==> src/rtl/bcd_complementer.sv <==
// Serial multi-digit BCD nines/tens complementer, one digit per clock, LSD first.
// Optional invalid-digit detection is enabled with BCD_CPL_ERR_CHECK_EN.
module bcd_complementer #(
    parameter int unsigned DIGITS = 4
) (
    input  logic                  clk,
    input  logic                  rst,
    input  logic                  in_valid,
    output logic                  in_ready,
    input  logic [4*DIGITS-1:0]   in_num,
    input  logic                  in_tens,
    output logic                  out_valid,
    input  logic                  out_ready,
    output logic [4*DIGITS-1:0]   out_num,
    output logic                  out_carry,
    output logic                  out_err
);

    localparam int unsigned IW = (DIGITS > 1) ? $clog2(DIGITS) : 1;
    localparam logic [IW-1:0] LAST = IW'(DIGITS - 1);

    typedef enum logic [1:0] {StIdle, StCalc, StDone} state_e;

    state_e                state_q, state_d;
    logic [4*DIGITS-1:0]   opnd_q, opnd_d;
    logic [4*DIGITS-1:0]   res_q, res_d;
    logic [IW-1:0]         idx_q, idx_d;
    logic                  carry_q, carry_d;
    logic                  cout_q, cout_d;
    logic                  rdy_q;
    logic [3:0]            dig, dig_res, sum;
    logic                  dig_carry, dig_bad;
`ifdef BCD_CPL_ERR_CHECK_EN
    logic                  err_q, err_d;
    logic [3:0]            dig_eff;
`endif

    always_comb begin
        dig = 4'd0;
        for (int i = 0; i < DIGITS; i++) begin
            if (idx_q == IW'(i)) dig = opnd_q[4*i +: 4];
        end
    end

    always_comb begin
        dig_bad   = (dig > 4'd9);
        dig_res   = 4'd0;
        dig_carry = 1'b0;
`ifdef BCD_CPL_ERR_CHECK_EN
        // Invalid digits are treated as 9 so the result stays legal BCD.
        dig_eff = dig_bad ? 4'd9 : dig;
        sum     = 4'd9 - dig_eff + {3'b000, carry_q};
        if (sum == 4'd10) begin
            dig_carry = 1'b1;
        end else begin
            dig_res = sum;
        end
`else
        // Invalid digits wrap modulo 16 and never generate a carry.
        sum = 4'd9 - dig + {3'b000, carry_q};
        if (!dig_bad && sum == 4'd10) begin
            dig_carry = 1'b1;
        end else begin
            dig_res = sum;
        end
`endif
    end

    always_comb begin
        state_d = state_q;
        opnd_d  = opnd_q;
        res_d   = res_q;
        idx_d   = idx_q;
        carry_d = carry_q;
        cout_d  = cout_q;
`ifdef BCD_CPL_ERR_CHECK_EN
        err_d   = err_q;
`endif
        unique case (state_q)
            StIdle: begin
                if (in_valid && rdy_q) begin
                    opnd_d  = in_num;
                    carry_d = in_tens;
                    idx_d   = '0;
`ifdef BCD_CPL_ERR_CHECK_EN
                    err_d   = 1'b0;
`endif
                    state_d = StCalc;
                end
            end
            StCalc: begin
                for (int i = 0; i < DIGITS; i++) begin
                    if (idx_q == IW'(i)) res_d[4*i +: 4] = dig_res;
                end
                carry_d = dig_carry;
`ifdef BCD_CPL_ERR_CHECK_EN
                err_d   = err_q | dig_bad;
`endif
                idx_d   = idx_q + 1'b1;
                if (idx_q == LAST) begin
                    cout_d  = dig_carry;
                    state_d = StDone;
                end
            end
            StDone: begin
                if (out_ready) state_d = StIdle;
            end
            default: state_d = StIdle;
        endcase
    end

    always_ff @(posedge clk) begin
        if (rst) begin
            state_q <= StIdle;
            opnd_q  <= '0;
            res_q   <= '0;
            idx_q   <= '0;
            carry_q <= 1'b0;
            cout_q  <= 1'b0;
            rdy_q   <= 1'b0;
`ifdef BCD_CPL_ERR_CHECK_EN
            err_q   <= 1'b0;
`endif
        end else begin
            state_q <= state_d;
            opnd_q  <= opnd_d;
            res_q   <= res_d;
            idx_q   <= idx_d;
            carry_q <= carry_d;
            cout_q  <= cout_d;
            rdy_q   <= (state_d == StIdle);
`ifdef BCD_CPL_ERR_CHECK_EN
            err_q   <= err_d;
`endif
        end
    end

    assign in_ready  = rdy_q;
    assign out_valid = (state_q == StDone);
    assign out_num   = res_q;
    assign out_carry = cout_q;
`ifdef BCD_CPL_ERR_CHECK_EN
    assign out_err   = err_q;
`else
    assign out_err   = 1'b0;
`endif

endmodule

==> config.mk <==
export PLATFORM = ihp-sg13g2
export DESIGN_NAME = bcd_complementer
export DESIGN_NICKNAME = d
export VERILOG_FILES = /design/src/rtl/bcd_complementer.sv
export SDC_FILE = /design/constraint.sdc
export NUM_CORES = 1
export LEC_CHECK = 0
export BUFFER_PORTS_ARGS = -buffer_cell sg13g2_buf_2
export CAP_MARGIN = 5
export CELL_PAD_IN_SITES_DETAIL_PLACEMENT = 1
export CELL_PAD_IN_SITES_GLOBAL_PLACEMENT = 1
export CORE_MARGIN = 18
export CORE_UTILIZATION = 45
export CTS_BUF_LIST = sg13g2_buf_8
export CTS_CLUSTER_SIZE = 4
export DETAILED_ROUTE_END_ITERATION = 8
export PLACE_DENSITY_LB_ADDON = 0.2
export SETUP_SLACK_MARGIN = 0.15
export SLEW_MARGIN = 15
export SYNTH_ARGS = -nofsm -noshare
export SYNTH_HDL_FRONTEND = slang
export SYNTH_SLANG_ARGS = --single-unit
==> constraint.sdc <==
create_clock -name clk -period 3.23 [get_ports clk]
set_input_delay 0.323 -clock clk [delete_from_list [all_inputs] [get_ports clk]]
set_output_delay 0.323 -clock clk [all_outputs]
set_load 0.02 [all_outputs]
==> reports/qor.log, run 1 <==
INFO  routing        drc=0
INFO  timing         tns_setup=0ps
INFO  place          io_buffers=39
INFO  place          finalWeightedCongestion=0.477
INFO  pwr            peakVddDrop=0.00305V
INFO  routing        detailedRoute.firstIterationViolations=68
INFO  min_path       worst_hold_startpoint=out_carry
INFO  pwr            sw_power=0.176mW
INFO  timing         max_clock_freq=0.625GHz
INFO  global_route   grt_max_degree=9
INFO  worst_setup_path critical-path-slowest-cell=a221oi_1
INFO  global_route   number_of_global_route_vias_before_repair=1,658
INFO  timing         post-route-period-util=49.6%
INFO  global_route   antenna_found_initial=0
INFO  global_route   globalRoute.totalOverflow=0
INFO  worst_setup_path timing.rr.start=idx_q[0]
INFO  timing         timing.final.crit_period=1600ps
INFO  pwr            clock_power_share=30.0%
INFO  pwr            combPwrFrac=7.1%
INFO  floorplan      rows=22
INFO  worst_setup_path setup.worst_path.start=idx_q[0]
INFO  synth          mappedNetlistArea=3410um^2
INFO  timing         timing_worst_slew_pin_value=407ps
INFO  timing         timing_hold_violations_final=0
INFO  place          hpwlAfterDp=5120um
INFO  clocking       cts_tree=built
INFO  pwr            power.sequential.fraction=62.9%
INFO  clocking       clkLatencyLatePin=170ps
INFO  pwr            cellInternalPower=0.915mW
INFO  synth          synth.ff_latch_count=39
INFO  clocking       cts_resized=0
INFO  run_status     run_status=finished clean
INFO  clocking       max-clock-path-buffers=2
INFO  synth          seq_area_frac_synth=56.0%
INFO  timing         slew_violations=0
INFO  timing         rsz0062_at_grt=no
INFO  routing        via_per_inst=5.27
INFO  worst_setup_path crit_family=compound AO/OA/AOI/OAI gates
INFO  cells_and_area drive_above_1_share=17.5%
INFO  worst_setup_path crit_path_max_incr_delay=350ps
INFO  floorplan      coreArea=7190um^2
INFO  clocking       numClockSinks=39
INFO  cells_and_area utilization_after_layout=58.5%
INFO  clocking       htree_levels=3
INFO  run            drv_cap=0
INFO  pwr            p_leak=173nW
INFO  synth          synth.lib_cells_used.distinct=26
INFO  worst_setup_path cp_buf_inv_count=1
INFO  worst_setup_path worstSetupStartpointType=flip-flop
INFO  worst_setup_path critical_path.max_fanout=8
INFO  clocking       clock-root-buffer=buf_8
INFO  worst_setup_path crit_chain=buf_1 > mux4_1 > a21o_1 > a221oi_1 > a21oi_1
INFO  routing        drt.antenna.violating_nets=0
INFO  pwr            power_per_cell_area=259nW/um^2
INFO  min_path       hold_path.class=flip-flop to flip-flop
INFO  synth          synth.yosys.warnings=1
INFO  global_route   grt_resource_usage_total=6.26%
INFO  worst_setup_path path_class=flip-flop to flip-flop
INFO  floorplan      die_h=123um
INFO  cells_and_area area_growth=23.3%
INFO  routing        vias=1,502
INFO  worst_setup_path timing.critical_path.required=3250ps
INFO  pwr            switching_share=16.1%
INFO  synth          postSynthAreaPerCell=17.2um^2
INFO  clocking       clk_transition_reported_paths=30ps
INFO  clocking       numCtsBuffers=9
INFO  worst_setup_path critPathArrivalTime=1620ps
INFO  routing        dr_wl_cell=22.4um
INFO  clocking       cts_setup_buffers=0
INFO  floorplan      die-width=123um
INFO  timing         timing.final.setup_violations=0
INFO  cells_and_area antenna_cells=0
INFO  synth          syn_inst=198
INFO  timing         number_of_max_fanout_violations_in_the_final_report=0
INFO  routing        routed_wirelength=6380um
INFO  worst_setup_path crit_path_end_kind=flip-flop
INFO  timing         relSlewSlack=83.8%
INFO  floorplan      tapCellCount=0
INFO  floorplan      boundaryPins=41
INFO  floorplan      floorplan.die_area=15,100um^2
INFO  clocking       cts_hold_buf=0
INFO  timing         final.setup_skew=2.26ps
INFO  cells_and_area finish.net_count=307
INFO  routing        first_pass_iters=4
INFO  floorplan      initial_utilization=47.5%
INFO  global_route   global_route_wire_length_before_repair=10,600um
worst paths after layout:
kind | to | depth (start not counted) | slack, ps
worst min-delay path | out_carry | 2 | 290
worst max-delay path | out_num[7] | 5 | 1630
worst max register to register | out_num[7] | 5 | 1630
worst min register to register | out_carry | 2 | 290
kinds of logic after synthesis:
family,synth area share (%)
and+or+nand+nor,20.6
muxes,4.47
xor gates and xnor gates,0.851
other,0.426
buffers and inverters,4.31
DFF,56.0
AOI/OAI and AO/OA,13.4
tightest hold or removal path: stages, from the launching register on:
cell,delay [ps]
dfrbpq_1,170
nand2_1,30
a21oi_1,50
cells in the final DEF (no fill, tap or decap), types with 5 or more instances in the layout:
cell / instances
a21oi_1: 31
buf_1: 10
buf_2: 39
buf_8: 9
dfrbpq_1: 39
inv_1: 5
nand2_1: 47
nor2_1: 21
o21ai_1: 15
tiehi: 39
flip-flops by register name (all words and copies together) (netlist names):
register and count:
out_carry 1, out_num 16, state_q 2, opnd_q 16, in_ready 1, idx_q 2
carry_q 1
cell type report:
cell class                 count  area, um^2
timing repair buffer          49         426
clock inverter                 1        5.44
inverter                       4        21.8
tie                           40         290
fill                         505        2980
sequential                    39        1910
multi-input combinational    143        1340
clock buffer                   9         212
power groups by stage:
| stage | Clock (mW) | Sequential, mW | Combinational, mW |
|---|---|---|---|
| after global placement | 0 | 0.692 | 0.0760 |
| after CTS | 0.334 | 0.686 | 0.0780 |
| after floorplan | 0 | 0.693 | 0.0524 |
| after global routing | 0.352 | 0.688 | 0.0885 |
| final | 0.327 | 0.686 | 0.0778 |
| after detailed placement | 0 | 0.692 | 0.0778 |
Yosys cell counts, drive strengths merged:
cell type | instances | area [um^2]
a21oi | 31 | 281
tielo | 1 | 7.26
or2 | 3 | 27.2
tiehi | 1 | 7.26
buf | 10 | 125
nor2 | 21 | 152
o21ai | 15 | 136
xnor2 | 2 | 29.0
a22oi | 1 | 10.8
nor2b | 3 | 27.2
a21o | 1 | 12.7
nand2b | 4 | 41.7
and3 | 1 | 12.7
dfrbpq | 39 | 1910
nor3 | 5 | 52.6
nand3b | 1 | 12.7
mux4 | 4 | 152
a221oi | 1 | 14.5
and2 | 1 | 9.07
inv | 4 | 21.8
nand2 | 47 | 341
or3 | 2 | 25.4
stage by stage:
step	instances	power (mW)	instance area, um^2	hold WS (ps)	worst slack [ps]
CTS	285	1.10	4210	299	1620
global route	285	1.13	4210	320	1490
global placement	275	0.768	3990	288	1700
finish	285	1.09	4210	293	1630
floorplan	236	0.745	3690	277	2080
detailed placement	275	0.769	3990	291	1630
metal layers:
metal   wire (um)  vias to the layer above  global-route usage, %
Metal2       3520                      660                   15.8
Metal5          0                        -                      0
Metal4         59                        0                      0
Metal1          -                      831                      -
Metal3       2800                       11                   9.97
(Power assumes the default switching activity.)
==> inputs of run 2 (changes only) <==
- ABC_AREA: not set -> 1
- CORE_UTILIZATION: 45 -> 44
- clock period: 3.23 -> 1.5 ns (I/O delays scaled with it)
==> reports/qor.log, run 2 <==
INFO  global_route   global_route_wire_length_before_repair=10,800um [+1.8%]
INFO  routing        drt.antenna.violating_nets=0 [unchanged]
INFO  global_route   antenna_found_initial=0 [unchanged]
INFO  synth          synth.lib_cells_used.distinct=23 [-12%]
INFO  synth          cell_types_with_the_largest_area_share_after_synthesis=dfrbpq_1 56%, a21oi_1 9.3%, o21ai_1 7.9%, inv_1 4.5%, nor2_1 4.0%
INFO  global_route   grt_max_degree=9 [unchanged]
INFO  run_status     run_status=finished clean
INFO  min_path       hold_path.class=input port to flip-flop
INFO  synth          synth_top_area_share=55.8% [-0.21 points]
INFO  worst_setup_path crit_path_end_kind=flip-flop
INFO  worst_setup_path worstSetupStartpointType=flip-flop
INFO  clocking       numClockSinks=39 [unchanged]
INFO  timing         final.setup_skew=3.43ps [+1.17 ps]
INFO  global_route   grt_resource_usage_total=6.37% [+0.11 points]
INFO  worst_setup_path setup.reg_to_reg.worst_slack=340ps [-1290 ps]
INFO  worst_setup_path critical-path-slowest-cell=nor2_2
INFO  global_route   global_route.usage.metal2=16.8% [+1.0 points]
INFO  routing        drc=0 [unchanged]
INFO  synth          syn_inst=217 [+9.6%]
INFO  pwr            power_per_cell_area=561nW/um^2 [+120%]
INFO  clocking       cts_setup_buffers=0 [unchanged]
INFO  routing        vias=1,571 [+4.6%]
INFO  cells_and_area most-common-layout-cells=40 x buf_2, 39 x dfrbpq_1, 39 x tiehi, 35 x a21oi_1, 30 x o21ai_1
INFO  clocking       cts_tree=built
INFO  cells_and_area drive_above_1_share=23.9% [+6.3 points]
INFO  timing         rsz0062_at_grt=no
INFO  worst_setup_path crit_path_max_incr_delay=190ps [-160 ps]
INFO  routing        routed_wirelength=6600um [+3.5%]
INFO  synth          cell_types_with_the_highest_counts_after_synthesis=39 x dfrbpq_1, 35 x a21oi_1, 30 x o21ai_1
INFO  floorplan      rows=23 [+4.5%]
INFO  worst_setup_path timing.critical_path.required=1540ps [-1710 ps]
INFO  clocking       cts_hold_buf=0 [unchanged]
INFO  min_path       hold_path_depth=2 [unchanged]
INFO  routing        detailedRoute.firstIterationViolations=53 [-22%]
INFO  worst_setup_path crit_chain=inv_1 > nand3_1 > nor2_2 > buf_2 > buf_1 > o21ai_1 > a21oi_1
INFO  cells_and_area mostFrequentLayoutCell=buf_2
INFO  worst_setup_path reg2reg_depth=7 [+2]
INFO  cells_and_area finish.net_count=328 [+6.8%]
INFO  synth          mappedNetlistArea=3420um^2 [+0.37%]
INFO  clocking       max-clock-path-buffers=2 [unchanged]
INFO  min_path       worst_hold_startpoint=rst
INFO  worst_setup_path timing.rr.start=state_q[1]
INFO  min_path       timing.hold.worst_endpoint=carry_q
INFO  synth          synth.ff_latch_count=39 [unchanged]
INFO  timing         relSlewSlack=91.0% [+7.2 points]
INFO  synth          post-synth-top-area-cell=dfrbpq_1
INFO  global_route   metal3_usage=9.61% [-0.37 points]
INFO  clocking       clk_transition_reported_paths=30ps [about the same]
INFO  timing         timing.final.crit_period=1160ps [-442 ps]
INFO  timing         timing.final.setup_violations=0 [unchanged]
INFO  synth          synth.yosys.warnings=1 [unchanged]
INFO  place          post-place-cells=296 [+7.6%]
INFO  global_route   globalRoute.totalOverflow=0 [unchanged]
INFO  synth          synth.most_common_cell=dfrbpq_1
INFO  cells_and_area non_filler_cells_in_the_finished_layout=306 [+7.4%]
INFO  floorplan      die_h=124um [+0.93%]
INFO  synth          most_used_flip_flop_cell_after_synthesis=dfrbpq_1
INFO  synth          postSynthAreaPerCell=15.8um^2 [-8.4%]
INFO  timing         tns_setup=0ps [unchanged]
INFO  floorplan      die-width=124um [+0.93%]
INFO  routing        dr_wl_cell=21.6um [-3.6%]
INFO  run            drv_cap=0 [unchanged]
INFO  pwr            peakVddDrop=0.00451V [+48%]
INFO  pwr            p_leak=197nW [+13%]
INFO  floorplan      floorplan.die_area=15,400um^2 [+1.9%]
INFO  routing        first_pass_iters=4 [unchanged]
INFO  worst_setup_path path_class=flip-flop to flip-flop
INFO  timing         post-route-period-util=77.3% [+28 points]
INFO  place          finalWeightedCongestion=0.470 [-1.4%]
INFO  place          io_buffers=39 [unchanged]
INFO  clocking       htree_levels=3 [unchanged]
INFO  clocking       clkLatencyLatePin=170ps [about the same]
INFO  timing         max_clock_freq=0.863GHz [+38%]
INFO  timing         timing_hold_violations_final=0 [unchanged]
INFO  floorplan      coreArea=7640um^2 [+6.3%]
INFO  global_route   number_of_global_route_vias_before_repair=1,748 [+5.4%]
INFO  worst_setup_path reg2reg_to=opnd_q[7]
INFO  timing         number_of_max_fanout_violations_in_the_final_report=0 [unchanged]
INFO  timing         timing_worst_slew_pin_value=225ps [-182 ps]
INFO  floorplan      tapCellCount=0 [unchanged]
INFO  synth          seq_area_frac_synth=55.8% [-0.21 points]
INFO  place          post-place-ws=339ps [-1290 ps]
INFO  clocking       cts_resized=0 [unchanged]
INFO  cells_and_area area_growth=25.0%
INFO  worst_setup_path critPathArrivalTime=1200ps [-420 ps]
INFO  timing         slew_violations=0 [unchanged]
INFO  floorplan      boundaryPins=41 [unchanged]
INFO  cells_and_area antenna_cells=0 [unchanged]
INFO  clocking       numCtsBuffers=9 [unchanged]
INFO  global_route   grt_use_metal4=0% [unchanged]
INFO  routing        via_per_inst=5.13 [-2.6%]
INFO  place          hpwlAfterDp=5190um [+1.4%]
INFO  floorplan      initial_utilization=44.8% [-2.6 points]
INFO  clocking       clock-root-buffer=buf_8
INFO  worst_setup_path critical_path.max_fanout=8 [unchanged]
INFO  global_route   global_route.peak_usage_layer=Metal2
INFO  timing         final.setup.worst_slack=341ps [-1290 ps]
-- run 2: cell count changes after synthesis, moves of 4 or more --
cell	before	now
nand2_1	47	8
inv_1	4	28
o21ai_1	15	30
nand2_2	0	10
nor2_2	0	9
nand3_1	0	6
nor2b_1	3	8
a21oi_1	31	35
buf_2	0	4
mux4_1	4	0
-- run 2: layout make-up --
cell class,count,area (um^2)
tie cells,40,290
clock buffers,9,212
clock inverters,1,5.44
inverters,31,178
repair buffers,50,435
multi-input cells,136,1250
flip-flops and latches,39,1910
fillers,559,3360
-- run 2: worst max-delay path, delay by kind of cell (launching register included) --
kind            cells  cell delay [ps]
compound gates      2              170
buf+inv             3              380
flops               1              180
simple gates        2              300
-- run 2: power breakdown --
part / internal, mW / total (mW) / switching [mW]
Clock: 0.442 / 0.711 / 0.270
Sequential: 1.48 / 1.50 / 0.0209
Combinational: 0.0681 / 0.193 / 0.125
-- run 2: cells by family after synthesis --
group / synth area share [%]
other: 0.424
flip-flops: 55.8
buffers and inverters: 7.31
AO/OA/AOI/OAI: 18.6
XOR/XNOR: 0.848
AND/OR/NAND/NOR: 17.0
-- run 2: worst max-delay path by stage --
stage / start / endpoint / depth (start not counted)
2_1_floorplan: idx_q[1] / out_num[11] / 11
3_3_place_gp: state_q[1] / opnd_q[7] / 7
3_5_place_dp: state_q[1] / opnd_q[7] / 7
4_1_cts: state_q[1] / opnd_q[7] / 7
5_1_grt: state_q[1] / opnd_q[7] / 7
6_report: state_q[1] / opnd_q[7] / 7
-- run 2: per-stage QoR --
step	hold slack (ps)	utilization (%)	area [um^2]	total power, mW
floorplan	249	-	3700	1.63
global placement	291	53.2	4060	1.70
detailed placement	299	53.2	4060	1.70
CTS	124	56.0	4280	2.42
global route	129	56.0	4280	2.49
finish	133	56.0	4280	2.40
-- run 2: layer usage --
layer / vias up / routed length, um
Metal3: 4 / 2880
Metal1: 871 / -
Metal2: 696 / 3680
Metal5: - / 0
Metal4: 0 / 42
==> inputs of run 3 (changes only) <==
- ABC_AREA: 1 -> 0
- CORE_UTILIZATION: 44 -> 45
- clock period: 1.5 -> 1.1 ns (I/O delays scaled with it)
==> reports/qor.log, run 3 (synthesis results as in run 1) <==
INFO  global_route   grt_resource_usage_total=7.01% [+0.63 points]
INFO  routing        routed_wirelength=8160um [+24%]
INFO  timing         timing_worst_slew_pin_value=245ps [+19.7 ps]
INFO  routing        drt.antenna.violating_nets=0 [unchanged]
INFO  routing        drc=0 [unchanged]
INFO  run_status     run_status=complete, but fails checks
INFO  global_route   antenna_found_initial=0 [unchanged]
INFO  routing        routedLengthmetal2=4760um [+29%]
INFO  place          io_buffers=39 [unchanged]
INFO  clocking       clk_transition_reported_paths=30ps [about the same]
INFO  clocking       max-clock-path-buffers=2 [unchanged]
INFO  min_path       hold_path.class=input port to flip-flop
INFO  cells_and_area area_growth=36.0%
INFO  min_path       worst_hold_startpoint=in_num[15]
INFO  floorplan      floorplan.die_area=15,100um^2 [-1.8%]
INFO  routing        dr_wl_cell=25.8um [+19%]
INFO  cells_and_area finish.net_count=333 [+1.5%]
INFO  cells_and_area antenna_cells=0 [unchanged]
INFO  clocking       numCtsBuffers=9 [unchanged]
INFO  floorplan      rows=22 [-4.3%]
INFO  routing        wl_metal4=75um [+79%]
INFO  worst_setup_path path_class=flip-flop to flip-flop
INFO  routing        wl_metal3=3320um [+15%]
INFO  timing         rsz0062_at_grt=yes
INFO  place          hpwlAfterDp=5560um [+7.0%]
INFO  timing         final.setup_skew=5.21ps [+1.78 ps]
INFO  cells_and_area drive_above_1_share=29.7% [+5.8 points]
INFO  worst_setup_path reg2reg_depth=6 [-1]
INFO  timing         timing.hold.ws=106ps [-26.3 ps]
INFO  timing         max_clock_freq=0.753GHz [-13%]
INFO  clocking       cts_hold_buf=0 [unchanged]
INFO  floorplan      boundaryPins=41 [unchanged]
INFO  global_route   global_route_wire_length_before_repair=11,900um [+10%]
INFO  pwr            power_per_cell_area=729nW/um^2 [+30%]
INFO  clocking       clock-root-buffer=buf_8
INFO  place          finalWeightedCongestion=0.475 [+1.0%]
INFO  timing         final.setup.worst_slack=-228ps [-569 ps]
INFO  global_route   number_of_global_route_vias_before_repair=1,802 [+3.1%]
INFO  cells_and_area design_area=4640um^2 [+8.4%]
INFO  timing         timing.final.crit_period=1330ps [+169 ps]
INFO  cells_and_area final.fill_count=497 [-11%]
INFO  run_status     failing_checks=setup timing
INFO  clocking       clkLatencyLatePin=180ps [about the same]
INFO  pwr            p_leak=147nW [-25%]
INFO  routing        first_pass_iters=5 [+1]
INFO  worst_setup_path worstSetupStartpointType=flip-flop
INFO  worst_setup_path timing.rr.start=idx_q[0]
INFO  timing         relSlewSlack=90.2% [-0.79 points]
INFO  timing         slew_violations=0 [unchanged]
INFO  cells_and_area most-common-layout-cells=49 x buf_2, 41 x nand2_1, 39 x tiehi, 38 x dfrbpq_1, 22 x a21oi_1
INFO  floorplan      die_h=123um [-0.92%]
INFO  timing         post-route-period-util=121% [+43 points]
INFO  timing         tns_setup=-1930ps [-1930 ps]
INFO  worst_setup_path critPathArrivalTime=1380ps [+180 ps]
INFO  global_route   grt_max_degree=9 [unchanged]
INFO  routing        vias=1,741 [+11%]
INFO  place          placedInstanceArea=4140um^2 [+2.0%]
INFO  floorplan      initial_utilization=47.5% [+2.6 points]
INFO  worst_setup_path reg2reg_to=out_num[15]
INFO  cells_and_area mostFrequentLayoutCell=buf_2
INFO  worst_setup_path timing.critical_path.required=1150ps [-390 ps]
INFO  pwr            design_power_total=3.38mW [+41%]
INFO  floorplan      tapCellCount=0 [unchanged]
INFO  worst_setup_path setup.reg_to_reg.worst_slack=-230ps [-570 ps]
INFO  floorplan      die-width=123um [-0.92%]
INFO  clocking       htree_levels=3 [unchanged]
INFO  routing        detailedRoute.firstIterationViolations=70 [+32%]
INFO  timing         timing.final.setup_violations=18 [+18]
INFO  run            drv_cap=0 [unchanged]
INFO  min_path       hold_path_depth=3 [+1]
INFO  clocking       cts_tree=built
INFO  min_path       timing.hold.worst_endpoint=opnd_q[15]
INFO  worst_setup_path critical_path.max_fanout=4 [-4]
INFO  clocking       numClockSinks=39 [unchanged]
INFO  routing        via_per_inst=5.49 [+7.0%]
INFO  timing         timing_hold_violations_final=0 [unchanged]
INFO  worst_setup_path crit_path_end_kind=flip-flop
INFO  global_route   globalRoute.totalOverflow=0 [unchanged]
INFO  timing         number_of_max_fanout_violations_in_the_final_report=0 [unchanged]
INFO  pwr            peakVddDrop=0.00922V [+100%]
INFO  place          post-place-ws=-89.5ps [-428 ps]
INFO  floorplan      coreArea=7190um^2 [-5.9%]
==> run 3: changes by cell type in the layout (fill, tap and decap cells not counted), moves of 9 or more <==
| cell | previous run | this run |
|---|---|---|
| o21ai_1 | 30 | 15 |
| buf_2 | 40 | 49 |
| a21oi_1 | 35 | 22 |
| inv_1 | 29 | 11 |
| buf_1 | 10 | 20 |
| nand2_1 | 8 | 41 |
==> run 3: critical path: stages (launching register included) <==
cell and delay [ps]:
dfrbpq_2 220, buf_8 90, mux4_1 260, a21o_1 140, a221oi_1 230, buf_2 190
a21oi_2 70
==> run 3: worst max-delay path by stage <==
stage | start | endpoint | slack [ps] | depth (start not counted)
2_1_floorplan | idx_q[0] | out_num[11] | 0.02 | 5
3_5_place_dp | idx_q[0] | out_num[14] | -90 | 6
4_1_cts | idx_q[0] | out_num[5] | -70 | 7
6_report | idx_q[0] | out_num[15] | -230 | 6
3_3_place_gp | idx_q[0] | out_num[5] | -30 | 6
5_1_grt | idx_q[0] | out_num[15] | -250 | 6
==> run 3: report_power, final <==
| part | switching, mW | internal [mW] |
|---|---|---|
| Sequential | 0.0245 | 1.99 |
| Clock | 0.433 | 0.620 |
| Combinational | 0.177 | 0.138 |
| Total | 0.634 | 2.75 |
==> run 3: repair_timing <==
item                                    in CTS  in global routing
pin swaps                                    7                  7
setup buffers                                5                  4
gates resized for setup                     14                 21
endpoints found under the setup margin      30                 36
==> run 3: area by class of cell <==
type | count | area [um^2] | share of cell area, %
timing repair buffer | 75 | 704 | 15.2
sequential | 39 | 1910 | 41.2
multi-input combinational | 143 | 1460 | 31.5
tie | 40 | 290 | 6.26
clock buffer | 9 | 212 | 4.58
inverter | 4 | 21.8 | 0.469
clock inverter | 7 | 38.1 | 0.822
==> run 3: metal layers <==
metal	global-route usage, %	part of all wire [%]
Metal4	0	0.92
Metal5	0	0.086
Metal2	18.5	58
Metal3	10.6	41
==> run 3: metrics by stage <==
stage | cells | util, %
final | 317 | 64.5
after floorplan | 236 | -
after CTS | 313 | 62.8
after detailed placement | 292 | 57.7
after global routing | 317 | 64.5
after global placement | 292 | 57.7
